==> config.mk <==
export PLATFORM = ihp-sg13g2
export DESIGN_NAME = pit_data_match
export DESIGN_NICKNAME = d
export VERILOG_FILES = /design/src/rtl/pit_data_match.sv
export SDC_FILE = /design/constraint.sdc
export NUM_CORES = 1
export LEC_CHECK = 0
export ABC_AREA = 1
export BUFFER_PORTS_ARGS = -buffer_cell sg13g2_buf_2
export CAP_MARGIN = 0
export CORE_UTILIZATION = 48
export CTS_BUF_LIST = sg13g2_buf_8 sg13g2_buf_16
export DETAILED_ROUTE_END_ITERATION = 10
export PLACE_DENSITY_LB_ADDON = 0.05
export SLEW_MARGIN = 20
export SYNTH_ARGS = -nofsm -noshare
export SYNTH_HDL_FRONTEND = slang
export SYNTH_SLANG_ARGS = --single-unit
==> constraint.sdc <==
create_clock -name clk -period 2 [get_ports clk]
set_clock_uncertainty 0.1 [all_clocks]
set_input_delay 0.5 -clock clk [delete_from_list [all_inputs] [get_ports clk]]
set_output_delay 0.5 -clock clk [all_outputs]
set_load 0.01 [all_outputs]
==> src/rtl/pit_data_match.sv <==
// Data-side PIT lookup: hash the Data prefix, read the slot, and on a valid entry
// clear it and forward the stored buffer address; otherwise drop as unsolicited.
module pit_data_match #(
  parameter int IDX_W = 10,
  parameter int CNT_W = 16
) (
  input  logic             clk,
  input  logic             rst,
  input  logic             data_valid,
  output logic             data_ready,
  input  logic [63:0]      data_prefix,
  input  logic [4:0]       data_len,
  input  logic             tbl_busy,
  output logic             tbl_rd_en,
  output logic [IDX_W-1:0] tbl_addr,
  input  logic [63:0]      tbl_rd_data,
  output logic             tbl_wr_en,
  output logic [63:0]      tbl_wr_data,
  output logic             fwd_valid,
  input  logic             fwd_ready,
  output logic [61:0]      fwd_addr,
  output logic             fwd_aggr,
  output logic             unsol,
  output logic [CNT_W-1:0] match_cnt,
  output logic [CNT_W-1:0] drop_cnt
);

  typedef enum logic [2:0] {IDLE, READ, CHECK, CLEAR, OUT, DROP} state_t;

  localparam int FOLD_N = (64 + IDX_W - 1) / IDX_W;
  localparam int PAD_W  = FOLD_N * IDX_W;

  state_t           state_reg, state_next;
  logic [IDX_W-1:0] idx_reg;
  logic [61:0]      addr_reg;
  logic             aggr_reg;
  logic [CNT_W-1:0] match_cnt_reg;
  logic [CNT_W-1:0] drop_cnt_reg;

  // XOR-fold of the zero-padded prefix; must match the insertion-side hash.
  logic [PAD_W-1:0] prefix_pad;
  logic [IDX_W-1:0] fold_part [FOLD_N];

  assign prefix_pad = PAD_W'(data_prefix);

  generate
    for (genvar gi = 0; gi < FOLD_N; gi++) begin : g_fold
      if (gi == 0) begin : g_first
        assign fold_part[gi] = prefix_pad[IDX_W-1:0];
      end else begin : g_rest
        assign fold_part[gi] = fold_part[gi-1] ^ prefix_pad[gi*IDX_W +: IDX_W];
      end
    end
  endgenerate

  always_ff @(posedge clk) begin
    if (!rst) begin
      state_reg     <= IDLE;
      idx_reg       <= '0;
      addr_reg      <= '0;
      aggr_reg      <= 1'b0;
      match_cnt_reg <= '0;
      drop_cnt_reg  <= '0;
    end else begin
      state_reg <= state_next;
      if (state_reg == IDLE && data_valid) begin
        idx_reg <= fold_part[FOLD_N-1];
      end
      if (state_reg == CHECK && tbl_rd_data[63]) begin
        aggr_reg <= tbl_rd_data[62];
        addr_reg <= tbl_rd_data[61:0];
      end
      if (state_reg == OUT && fwd_ready && !(&match_cnt_reg)) begin
        match_cnt_reg <= match_cnt_reg + CNT_W'(1);
      end
      if (state_reg == DROP && !(&drop_cnt_reg)) begin
        drop_cnt_reg <= drop_cnt_reg + CNT_W'(1);
      end
    end
  end

  // Strobes are qualified by rst so an in-flight operation cannot touch the table
  // or signal downstream during the reset cycle.
  always_comb begin
    state_next = state_reg;
    data_ready = 1'b0;
    tbl_rd_en  = 1'b0;
    tbl_wr_en  = 1'b0;
    fwd_valid  = 1'b0;
    unsol      = 1'b0;
    if (rst) begin
      case (state_reg)
        IDLE: begin
          data_ready = 1'b1;
          if (data_valid) begin
            state_next = (data_len == 5'd0) ? DROP : READ;
          end
        end
        READ: begin
          if (!tbl_busy) begin
            tbl_rd_en  = 1'b1;
            state_next = CHECK;
          end
        end
        CHECK: begin
          state_next = tbl_rd_data[63] ? CLEAR : DROP;
        end
        CLEAR: begin
          if (!tbl_busy) begin
            tbl_wr_en  = 1'b1;
            state_next = OUT;
          end
        end
        OUT: begin
          fwd_valid = 1'b1;
          if (fwd_ready) begin
            state_next = IDLE;
          end
        end
        DROP: begin
          unsol      = 1'b1;
          state_next = IDLE;
        end
        default: state_next = IDLE;
      endcase
    end
  end

  assign tbl_addr    = idx_reg;
  assign tbl_wr_data = 64'd0;
  assign fwd_addr    = addr_reg;
  assign fwd_aggr    = aggr_reg;
  assign match_cnt   = match_cnt_reg;
  assign drop_cnt    = drop_cnt_reg;

endmodule

Word level (Yosys, flattened, before mapping):

Cells that the tools add are included.

* $add $sub $neg: 2
* multipliers: 0
* divide/modulo/power cells: 0
* magnitude comparators: 0
* eq/ne operators: 9
* shift operators: 0
* muxes and demuxes: 18
* bitwise operators: 6
* reduce and logical (&&, ||, !) cells: 12

Operators by type and width (count)
* $xor 10x10->10: 5
* $add 16x1->16 const B: 2
* $reduce_and 16->1: 2
* $mux 3: 6
* $pmux 3 s5: 1
* $mux 1: 11
* $xor 10x4->10: 1
* $ne 2x2->1 const B: 4
* $eq 3x2->1 const B: 2
* $eq 3x3->1 const B: 2
* $logic_and 1x1->1: 5
* $logic_not 5->1: 1
* $reduce_and 4->1: 1
* $eq 3x1->1 const B: 1
* $logic_not 3->1: 1
* $logic_not 1->1: 2

* bits in registers: 108
* latch bits: 0
* RAM bits: 0
* memory bits (read-only): 0
* output and inout port bits: 174
* memories kept: 0

Longest topological paths before layout:

Gate-level depths: netlist of the first run.

* word-level depth: 6
* mapped depth: 12

Worst setup path after synthesis of the first run:

No wires, ideal clock.

* path type: reg2reg
* from: register match_cnt_reg[1], in the netlist match_cnt[1]
* to: register match_cnt_reg[10], in the netlist match_cnt[10]
* library setup time: 0.126 ns
* arrival time: 1.549 ns
* required time: 1.774 ns
* slack: 0.225 ns
* stages on the path, launching flop included: 12
* buffers on the path: 1
* cells stage by stage: dfrbpq_1 nand2_2 nor3_2 nand4_1 nor3_2 nand4_1 nor3_2 nand3_1 buf_4 nand2_2 nand2_1 a21oi_1

* longest elaborated chain between the ends: 3
* elaborated cells between the ends (all ways): 4
* classes of those cells: add/sub (1); reduce/logical (3)

Ends and longest elaborated chain
* from (decl): RTL line 37 `logic [CNT_W-1:0] match_cnt_reg;`
* from (signal assigned): RTL line 74 `match_cnt_reg <= match_cnt_reg + CNT_W'(1);`
* parallel branches: the longest is 3 deep, another holds $add 16x1->16

Parallel ways; which one is timed is not known.
A chain may end at the register's enable or synchronous reset.

Final worst setup path of the first run:

* from: register match_cnt_reg[1], in the netlist match_cnt[1]
* to: register match_cnt_reg[1], in the netlist match_cnt[1]

The elaborated chain is that of the path after synthesis.

==> results of run 1 <==
==> cells by family after synthesis <==
logic type	Yosys count	synth area share
flip-flops	108	0.506
XOR/XNOR	69	0.0958
other	2	0.00139
AO/OA/AOI/OAI	171	0.149
AND/OR/NAND/NOR	155	0.127
buffers and inverters	193	0.122
==> per-layer routing <==
| layer | vias up | GRT usage | wire length (µm) |
|---|---|---|---|
| Metal1 | 2905 | - | - |
| Metal2 | 2172 | 0.230 | 12400 |
| Metal3 | 38 | 0.169 | 12000 |
| Metal4 | 0 | 0 | 204 |
| Metal5 | - | 0 | 0 |
==> cells in the mapped netlist, drive strengths merged, types with 4 or more instances <==
cell,instances
nand4,4
nand2b,4
inv,95
nor3,12
dfrbpq,108
nand2,51
a21oi,92
xor2,17
buf,98
nor2,43
xnor2,52
o21ai,78
nand3,36
==> area by class of cell <==
class | instances | share of cell area
Sequential cell | 108 | 0.364
Tie cell | 172 | 0.0860
Clock buffer | 17 | 0.0516
Multi-Input combinational cell | 395 | 0.268
Timing Repair Buffer | 322 | 0.192
Inverter | 95 | 0.0366
Clock inverter | 4 | 0.00150
==> worst min path at each step <==
stage	cells past startpoint	to	from	slack (ns)
finish	2	fwd_addr[50]	fwd_addr[50]	0.18
global route	2	fwd_addr[33]	fwd_addr[33]	0.20
CTS	2	fwd_addr[39]	fwd_addr[39]	0.19
detailed placement	2	fwd_addr[39]	fwd_addr[39]	0.18
global placement	2	fwd_addr[25]	fwd_addr[25]	0.17
floorplan	2	fwd_addr[18]	fwd_addr[18]	0.19
==> worst max-delay path, stage by stage (launching register included) <==
cell and delay (ns):
dfrbpq_1 0.23, nand2_2 0.10, nor3_2 0.09, nand4_1 0.15, nor3_2 0.11, nand4_1 0.16
nor3_2 0.15, nand3_1 0.20, nand2_2 0.13, inv_8 0.05, buf_1 0.14, nor2_2 0.06
nor2_1 0.04
==> cells in the final DEF (no fill, tap or decap) <==
cell type / netlist / final
inv_1: 93 / 97
dfrbpq_1: 108 / 108
buf_1: 93 / 72
buf_2: 3 / 250
nor3_2: 5 / 6
inv_2: 1 / 1
nand3_1: 36 / 36
o21ai_1: 78 / 78
xnor2_1: 52 / 52
a22oi_1: 1 / 1
buf_8: 1 / 1
tielo: 1 / 64
nand2_2: 2 / 2
and2_1: 2 / 2
inv_8: 1 / 1
nor2_1: 33 / 33
nor3_1: 7 / 6
nor2_2: 10 / 10
buf_16: 0 / 16
a21oi_1: 92 / 92
xor2_1: 17 / 17
tiehi: 1 / 108
nand2b_1: 4 / 4
nor2b_1: 2 / 2
nand3b_1: 1 / 1
nand4_1: 4 / 4
nand2_1: 49 / 49
==> timing repair <==
item                                    in CTS  in global routing
endpoints found under the setup margin       0                 19
resized for setup                            0                  3
setup buffers                                0                  6
==> power groups by stage <==
| stage | clock [mW] | sequential (mW) | combinational [mW] |
|---|---|---|---|
| 2_1_floorplan | 0 | 3.67 | 0.601 |
| 3_3_place_gp | 0 | 3.61 | 1.22 |
| 3_5_place_dp | 0 | 3.62 | 1.23 |
| 4_1_cts | 1.83 | 3.59 | 1.24 |
| 5_1_grt | 1.91 | 3.62 | 1.39 |
| 6_report | 1.80 | 3.59 | 1.24 |
==> through the flow <==
stage | power (mW) | setup WS, ns | std cells | util | TNS, ns
floorplan | 4.27 | 0.225 | 868 | - | 0
global placement | 4.82 | 0.228 | 1085 | 0.649 | 0
detailed placement | 4.85 | 0.147 | 1086 | 0.649 | 0
CTS | 6.66 | 0.133 | 1107 | 0.686 | 0
global route | 6.92 | -0.0211 | 1113 | 0.688 | -0.0735
finish | 6.63 | 0.175 | 1113 | 0.688 | 0
==> flow_metrics.tcl, run 1 <==
set metrics [dict create \
    synthTopCellsByArea "dfrbpq_1, a21oi_1, xnor2_1" \
    min_path_type "reg -> reg" \
    swShare 0.217 \
    clock_power_share 0.271 \
    htreeDepth 4 \
    io-pin-count 312 \
    crit_path_end "match_cnt[1]" \
    start_util 0.496 \
    layout-drive-gt1-share 0.258 \
    maxCapViolations 0 \
    finalSetupViolations 0 \
    worst_ep_required_time_ns 2.08 \
    p_per_area_nw_per_um2 456 \
    cts_hold_buf 0 \
    seq_power_share 0.541 \
    wl_per_cell_um 22.2 \
    worst_hold_slack_ns 0.183 \
    synth_top_cell_area_share 0.506 \
    dr.pass1.iters 4 \
    synth.distinct_cells 27 \
    p_comb_frac 0.187 \
    post-route-cell-area_um2 14500 \
    fin_nets 1249 \
    row_count 38 \
    die_w_um 183 \
    place_congestion 0.627 \
    crit_path_end_kind "register" \
    r2r-end "match_cnt[1]" \
    grt_max_degree 17 \
    fin_crit_ns 1.83 \
    regArea_um2 5290 \
    cts_buffer_depth 2 \
    placedInstanceArea_um2 13700 \
    fillers 1056 \
    reg2reg_slack_ns 0.17 \
    routed_via_density 4.60 \
    largest_reg_flops 62 \
    diodes 0 \
    slew_headroom 0.895 \
    route.detailed.drc 0 \
    yosys.area.top_type "dfrbpq_1" \
    cts-root-buf "buf_8" \
    postRouteAntennaNets 0 \
    finalCritPeriodShare 0.913 \
    worst_r2r_path_depth 12 \
    intPower_mw 5.19 \
    rsz0062_at_grt "true" \
    port_buffers 247 \
    nWellTaps 0 \
    ys_warn_count 1 \
    clk_pin_slew_ns 0.03 \
    coreArea_um2 21100 \
    yosysSeqAreaShare 0.506 \
    syn_inst 698 \
    worstMarginPinSlew_ns 0.263 \
    p_leak_nw 497 \
    grt_use_total 0.0983 \
    antenna_found_initial 0 \
    timing.fmax_mhz 548 \
    via_count 5115 \
    insertion_delay_ns 0.30 \
    post-dp-hpwl_mm 20.8 \
    startpoint_type "register" \
    syn_area_per_cell_um2 15.0 \
    wl_mm 24.7 \
    clock_sinks 108 \
    multi_input_area_um2 3890 \
    final_max_slew_viol_count 0 \
    drt_first_iter_violations 193 \
    cts_made_buffers 17 \
    grt_pass1_wl_mm 37.0 \
    die_area_um2 33300 \
    irDropWorstVdd_uv 8900 \
    grt_pass1_vias 5460 \
    grt-ovfl-total 0 \
    synth_area_um2 10500 \
    r2r-start "match_cnt[1]" \
    report.final.hold_viol_count 0 \
    cp-startpoint "match_cnt[1]" \
    fp.dieH_um 183 \
    synthFlopType "dfrbpq_1" \
    cp_max_fo 5 \
    drv_fanout 1 \
    cts_tree "done" \
    p_switching_mw 1.44 \
    outcome "complete, but fails checks" \
    synth_seq_cells 108 \
    area_growth_pct 38.8 \
    violations "fanout limit" \
    path_class "reg -> reg" \
    arrival_ns 1.91 \
]
No activity file was read; power rests on OpenSTA's default activity.
==> inputs of run 2 (changes only) <==
--- a/config.mk
+++ b/config.mk
@@ -8,10 +8,13 @@
 export ABC_AREA = 1
 export BUFFER_PORTS_ARGS = -buffer_cell sg13g2_buf_2
 export CAP_MARGIN = 0
-export CORE_UTILIZATION = 48
+export CELL_PAD_IN_SITES_DETAIL_PLACEMENT = 0
+export CELL_PAD_IN_SITES_GLOBAL_PLACEMENT = 1
+export CORE_UTILIZATION = 36
 export CTS_BUF_LIST = sg13g2_buf_8 sg13g2_buf_16
 export DETAILED_ROUTE_END_ITERATION = 10
 export PLACE_DENSITY_LB_ADDON = 0.05
+export RECOVER_POWER = 100
 export SLEW_MARGIN = 20
 export SYNTH_ARGS = -nofsm -noshare
 export SYNTH_HDL_FRONTEND = slang
==> run 2 against run 1 <==
Compared with the run above: the run still ends with fanout limit unresolved; sequential power hardly changed; flip-flop and latch count stayed put; clock power hardly changed; non-clock buffer count is 3 lower; maximum frequency is 1.2% lower; core utilization is 18 points lower; critical path depth is 1 higher; total power is 0.48% lower; final area is 1.3% lower; register-to-register slack worse by 0.02 ns.
==> flow_metrics.tcl, run 2 (synthesized netlist as in run 1, its figures left out) <==
set metrics [dict create \
    largest_reg_flops 62 \
    grt_max_degree 17 \
    worstMarginPinSlew_ns 0.334 \
    postRouteAntennaNets 0 \
    worst_ep_required_time_ns 2.08 \
    final_max_slew_viol_count 0 \
    violations "fanout limit" \
    cts_made_buffers 17 \
    fin_tns_setup_ns 0 \
    fin_crit_ns 1.85 \
    fin_nets 1246 \
    antenna_found_initial 0 \
    seq_power_share 0.543 \
    swShare 0.223 \
    layout-drive-gt1-share 0.165 \
    wl_mm 26.2 \
    fin_cells 1110 \
    cp-startpoint "match_cnt[1]" \
    p_per_area_nw_per_um2 460 \
    post-dp-hpwl_mm 22.5 \
    worst_r2r_path_depth 13 \
    p_total_mw 6.59 \
    wl_per_cell_um 23.6 \
    p_leak_nw 929 \
    crit_path_end "match_cnt[7]" \
    min_path_type "reg -> reg" \
    io-pin-count 312 \
    slowest_delay_ns 0.18 \
    report.final.hold_viol_count 0 \
    die_area_um2 42200 \
    grt.busiest_layer "Metal2" \
    grt_pass1_wl_mm 38.8 \
    arrival_ns 1.93 \
    port_buffers 247 \
    grt_pass1_vias 5669 \
    p_switching_mw 1.47 \
    diodes 0 \
    r2r-start "match_cnt[1]" \
    r2r-end "match_cnt[7]" \
    grt_use_metal4 0.00137 \
    area_growth_pct 37.0 \
    timing.fmax_mhz 541 \
    clock_power_share 0.277 \
    route.detailed.drc 0 \
    finalSetupViolations 0 \
    clk_pin_slew_ns 0.03 \
    cpMaxStageDelayCell "dfrbpq_1" \
    maxCapViolations 0 \
    grt_util_metal2 0.185 \
    cp_max_fo 8 \
    htreeDepth 4 \
    path_class "reg -> reg" \
    cts_buffer_depth 2 \
    start_util 0.370 \
    slew_headroom 0.867 \
    clock_sinks 108 \
    row_count 44 \
    crit_buf_inv 3 \
    nWellTaps 0 \
    dp.cells 1084 \
    setup_ws_ns 0.152 \
    crit_path_end_kind "register" \
    die_w_um 205 \
    dr.pass1.iters 4 \
    insertion_delay_ns 0.30 \
    via_count 5210 \
    intPower_mw 5.12 \
    coreArea_um2 28300 \
    drv_fanout 1 \
    finalCritPeriodShare 0.924 \
    reg2reg_slack_ns 0.15 \
    grt_use_metal3 0.148 \
    mostFrequentLayoutCells "buf_1, buf_2, dfrbpq_1, tiehi, inv_1" \
    place_congestion 0.637 \
    worst_hold_slack_ns 0.181 \
    critical-path-top-delay-family "simple AND/OR/NAND/NOR gates" \
    grt-ovfl-total 0 \
    cts-root-buf "buf_8" \
    fp.dieH_um 205 \
    outcome "complete, but fails checks" \
    drt_first_iter_violations 195 \
    cts_tree "done" \
    cp_num_cells 13 \
    crit_top_cell "nor3_2" \
    routed_via_density 4.69 \
    path_cells "nand2_2 -> nor3_2 -> nand4_1 -> buf_2 -> nor3_2 -> nand4_1 -> nor3_2 -> nand3_1 -> nand2_2 -> inv_8 -> buf_2 -> nor2_2 -> nor2_1" \
    irDropWorstVdd_uv 3710 \
    grt_use_total 0.0827 \
    startpoint_type "register" \
    dp_slack_ns 0.0687 \
    p_comb_frac 0.180 \
    final_common_cell "buf_1" \
]
-- run 2: cell types whose count changed in the layout (fill, tap and decap cells not counted) --
cell | previous run | this run
buf_1 | 72 | 172
buf_4 | 0 | 1
nor3_1 | 6 | 7
buf_2 | 250 | 145
nor3_2 | 6 | 5
buf_8 | 1 | 2
-- run 2: power groups by stage --
stage | combinational [mW] | clock (mW) | sequential, mW
5_1_grt | 1.34 | 1.96 | 3.62
3_3_place_gp | 1.29 | 0 | 3.61
2_1_floorplan | 0.601 | 0 | 3.67
4_1_cts | 1.30 | 1.87 | 3.59
6_report | 1.19 | 1.82 | 3.58
3_5_place_dp | 1.29 | 0 | 3.62
-- run 2: area by class of cell --
class,instances,area (µm²)
fillers,1730,13900
flip-flops and latches,108,5290
multi-input cells,395,3880
repair buffers,319,2600
tie cells,172,1250
clock buffers,17,749
inverters,95,532
clock inverters,4,21.8
-- run 2: layer usage --
| metal | wire [µm] | vias up |
|---|---|---|
| Metal3 | 13300 | 30 |
| Metal5 | 0 | - |
| Metal4 | 332 | 0 |
| Metal2 | 12600 | 2272 |
| Metal1 | - | 2908 |
-- run 2: tightest hold or removal path: stages (launching register included) --
cell and delay [ns]:
dfrbpq_1 0.17, inv_1 0.03, a21oi_1 0.05
-- run 2: worst min path at each step --
stage / cells after the start / start / slack, ns / end
after floorplan: 2 / fwd_addr[18] / 0.19 / fwd_addr[18]
after global placement: 2 / fwd_addr[59] / 0.18 / fwd_addr[59]
after detailed placement: 2 / fwd_addr[21] / 0.18 / fwd_addr[21]
after CTS: 2 / fwd_addr[27] / 0.19 / fwd_addr[27]
after global routing: 2 / fwd_addr[59] / 0.20 / fwd_addr[59]
final: 2 / fwd_addr[27] / 0.18 / fwd_addr[27]
-- run 2: repair_timing --
item                                    4_1_cts  5_1_grt
hold endpoints to repair                      0        0
gates resized for setup                       0        1
hold buffers                                  0        0
endpoints found under the setup margin        0       23
setup buffers                                 0        5
-- run 2: through the flow --
stage | instance area, µm² | util
after floorplan | 11700 | -
after global placement | 13700 | 0.486
after detailed placement | 13700 | 0.486
after CTS | 14500 | 0.514
after global routing | 14300 | 0.507
final | 14300 | 0.507
==> inputs of run 3 (changes only) <==
--- a/config.mk
+++ b/config.mk
@@ -10,10 +10,10 @@
 export CAP_MARGIN = 0
 export CELL_PAD_IN_SITES_DETAIL_PLACEMENT = 0
 export CELL_PAD_IN_SITES_GLOBAL_PLACEMENT = 1
-export CORE_UTILIZATION = 36
+export CORE_UTILIZATION = 38
 export CTS_BUF_LIST = sg13g2_buf_8 sg13g2_buf_16
 export DETAILED_ROUTE_END_ITERATION = 10
-export PLACE_DENSITY_LB_ADDON = 0.05
+export PLACE_DENSITY_LB_ADDON = 0.1
 export RECOVER_POWER = 100
 export SLEW_MARGIN = 20
 export SYNTH_ARGS = -nofsm -noshare
==> constraint.sdc (replaced) <==
create_clock -name clk -period 2.3 [get_ports clk]
set_clock_uncertainty 0.1 [all_clocks]
set_input_delay 0.575 -clock clk [delete_from_list [all_inputs] [get_ports clk]]
set_output_delay 0.575 -clock clk [all_outputs]
set_load 0.01 [all_outputs]
==> run 3 against run 2 <==
Compared with the run above: the run still ends with fanout limit unresolved; global-route usage rose by 0.064 points; sequential share of layout area up 0.46 points; first-iteration DRC count is 14% lower; largest cell class unchanged; largest power group unchanged; highest routed layer unchanged.
==> flow_metrics.tcl, run 3 (synthesized netlist as in run 1, its figures left out) <==
set metrics [dict create \
    via_count 5146 \
    largest_reg_flops 62 \
    io-pin-count 312 \
    port_buffers 247 \
    insertion_delay_ns 0.30 \
    report.final.hold_viol_count 0 \
    final_max_slew_viol_count 0 \
    postRouteAntennaNets 0 \
    reg2reg_slack_ns 0.23 \
    violations "fanout limit" \
    outcome "complete, but fails checks" \
    crit_path_end "match_cnt[3]" \
    grt_use_metal3 0.151 \
    min-delay-start "fwd_addr[31]" \
    grt_use_total 0.0833 \
    clk_pin_slew_ns 0.03 \
    drv_fanout 1 \
    place_congestion 0.642 \
    nWellTaps 0 \
    arrival_ns 2.15 \
    startpoint_type "register" \
    placedInstanceArea_um2 13600 \
    dp_slack_ns 0.204 \
    htreeDepth 4 \
    cts_buffer_depth 2 \
    timing.fmax_mhz 484 \
    wl_mm 25.3 \
    layout-drive-gt1-share 0.152 \
    min_path_type "reg -> reg" \
    r2r-end "match_cnt[3]" \
    worst_r2r_path_depth 12 \
    route.detailed.drc 0 \
    worst_ep_required_time_ns 2.38 \
    finalSetupViolations 0 \
    cp_max_fo 7 \
    grt-ovfl-total 0 \
    cpMaxStageDelayCell "dfrbpq_1" \
    post-route-cell-area_um2 14100 \
    cp-startpoint "match_cnt[1]" \
    diodes 0 \
    clock_sinks 108 \
    area_growth_pct 35.3 \
    grt_use_metal4 0 \
    cts_made_buffers 17 \
    antenna_found_initial 0 \
    cts_hold_buf 0 \
    fin_crit_ns 2.07 \
    die_area_um2 40400 \
    crit_top_cell "nor3_2" \
    maxCapViolations 0 \
    irDropWorstVdd_uv 3420 \
    routed_via_density 4.70 \
    grt_pass1_wl_mm 37.3 \
    finish.utilization 0.526 \
    grt.busiest_layer "Metal2" \
    start_util 0.389 \
    crit_buf_inv 2 \
    coreArea_um2 26900 \
    p_leak_nw 848 \
    grt_pass1_vias 5565 \
    crit_path_end_kind "register" \
    fin_tns_setup_ns 0 \
    rsz0062_at_grt "false" \
    fp.dieH_um 201 \
    path_cells "nand2_2 -> nor3_2 -> nand4_1 -> nor3_2 -> nand4_1 -> nor3_2 -> nand3_1 -> nand2_1 -> inv_8 -> buf_1 -> nor2_1 -> nor2_1" \
    path_class "reg -> reg" \
    p_per_area_nw_per_um2 403 \
    die_w_um 201 \
    p_total_mw 5.70 \
    grt_max_degree 17 \
    slowest_delay_ns 0.23 \
    dr.pass1.iters 4 \
    setup_ws_ns 0.233 \
    cts-root-buf "buf_8" \
    row_count 43 \
    finalCritPeriodShare 0.899 \
    slew_headroom 0.893 \
    cts_resized 0 \
    cts_tree "done" \
    final_common_cell "buf_1" \
    post-dp-hpwl_mm 21.5 \
    fin_nets 1230 \
    r2r-start "match_cnt[1]" \
    drt_first_iter_violations 167 \
    cp_num_cells 12 \
    wl_per_cell_um 23.1 \
    grt_util_metal2 0.185 \
    cts_setup_buffers 0 \
    mostFrequentLayoutCells "buf_1, buf_2, dfrbpq_1, tiehi, inv_1" \
    critical-path-top-delay-family "simple AND/OR/NAND/NOR gates" \
    worstMarginPinSlew_ns 0.268 \
]
[run 3: worst min path at each step]
stage | end | cells after the start
global route | fwd_addr[38] | 2
CTS | fwd_addr[12] | 2
finish | fwd_addr[31] | 2
global placement | fwd_addr[4] | 2
floorplan | fwd_addr[18] | 2
detailed placement | fwd_addr[12] | 2
[run 3: cell type report]
class,count,area [µm²]
Clock buffer,17,749
Clock inverter,4,21.8
Fill cell,1661,12800
Inverter,95,532
Multi-Input combinational cell,395,3860
Sequential cell,108,5290
Tie cell,172,1250
Timing Repair Buffer,303,2450
[run 3: worst register-to-register path, stage delays in order, from the launching register on]
cell and delay, ns:
dfrbpq_1 0.23, nand2_2 0.11, nor3_2 0.14, nand4_1 0.23, nor3_2 0.12, nand4_1 0.21, nor3_2 0.17, nand3_1 0.13
nand2_1 0.20, inv_8 0.05, buf_1 0.15, nor2_1 0.08, nor2_1 0.05
[run 3: through the flow]
stage,std cells,hold WS (ns)
2_1_floorplan,868,0.191
3_3_place_gp,1071,0.175
3_5_place_dp,1071,0.178
4_1_cts,1092,0.187
5_1_grt,1094,0.195
6_report,1094,0.183
[run 3: per-layer routing]
layer	routed length, µm	up-vias
Metal4	137	0
Metal1	-	2871
Metal3	13000	27
Metal5	0	-
Metal2	12200	2248
[run 3: power breakdown]
part,switching [mW],internal (mW),total [mW]
registers,0.109,3.01,3.11
logic,0.612,0.382,0.994
clock network,0.544,1.05,1.59
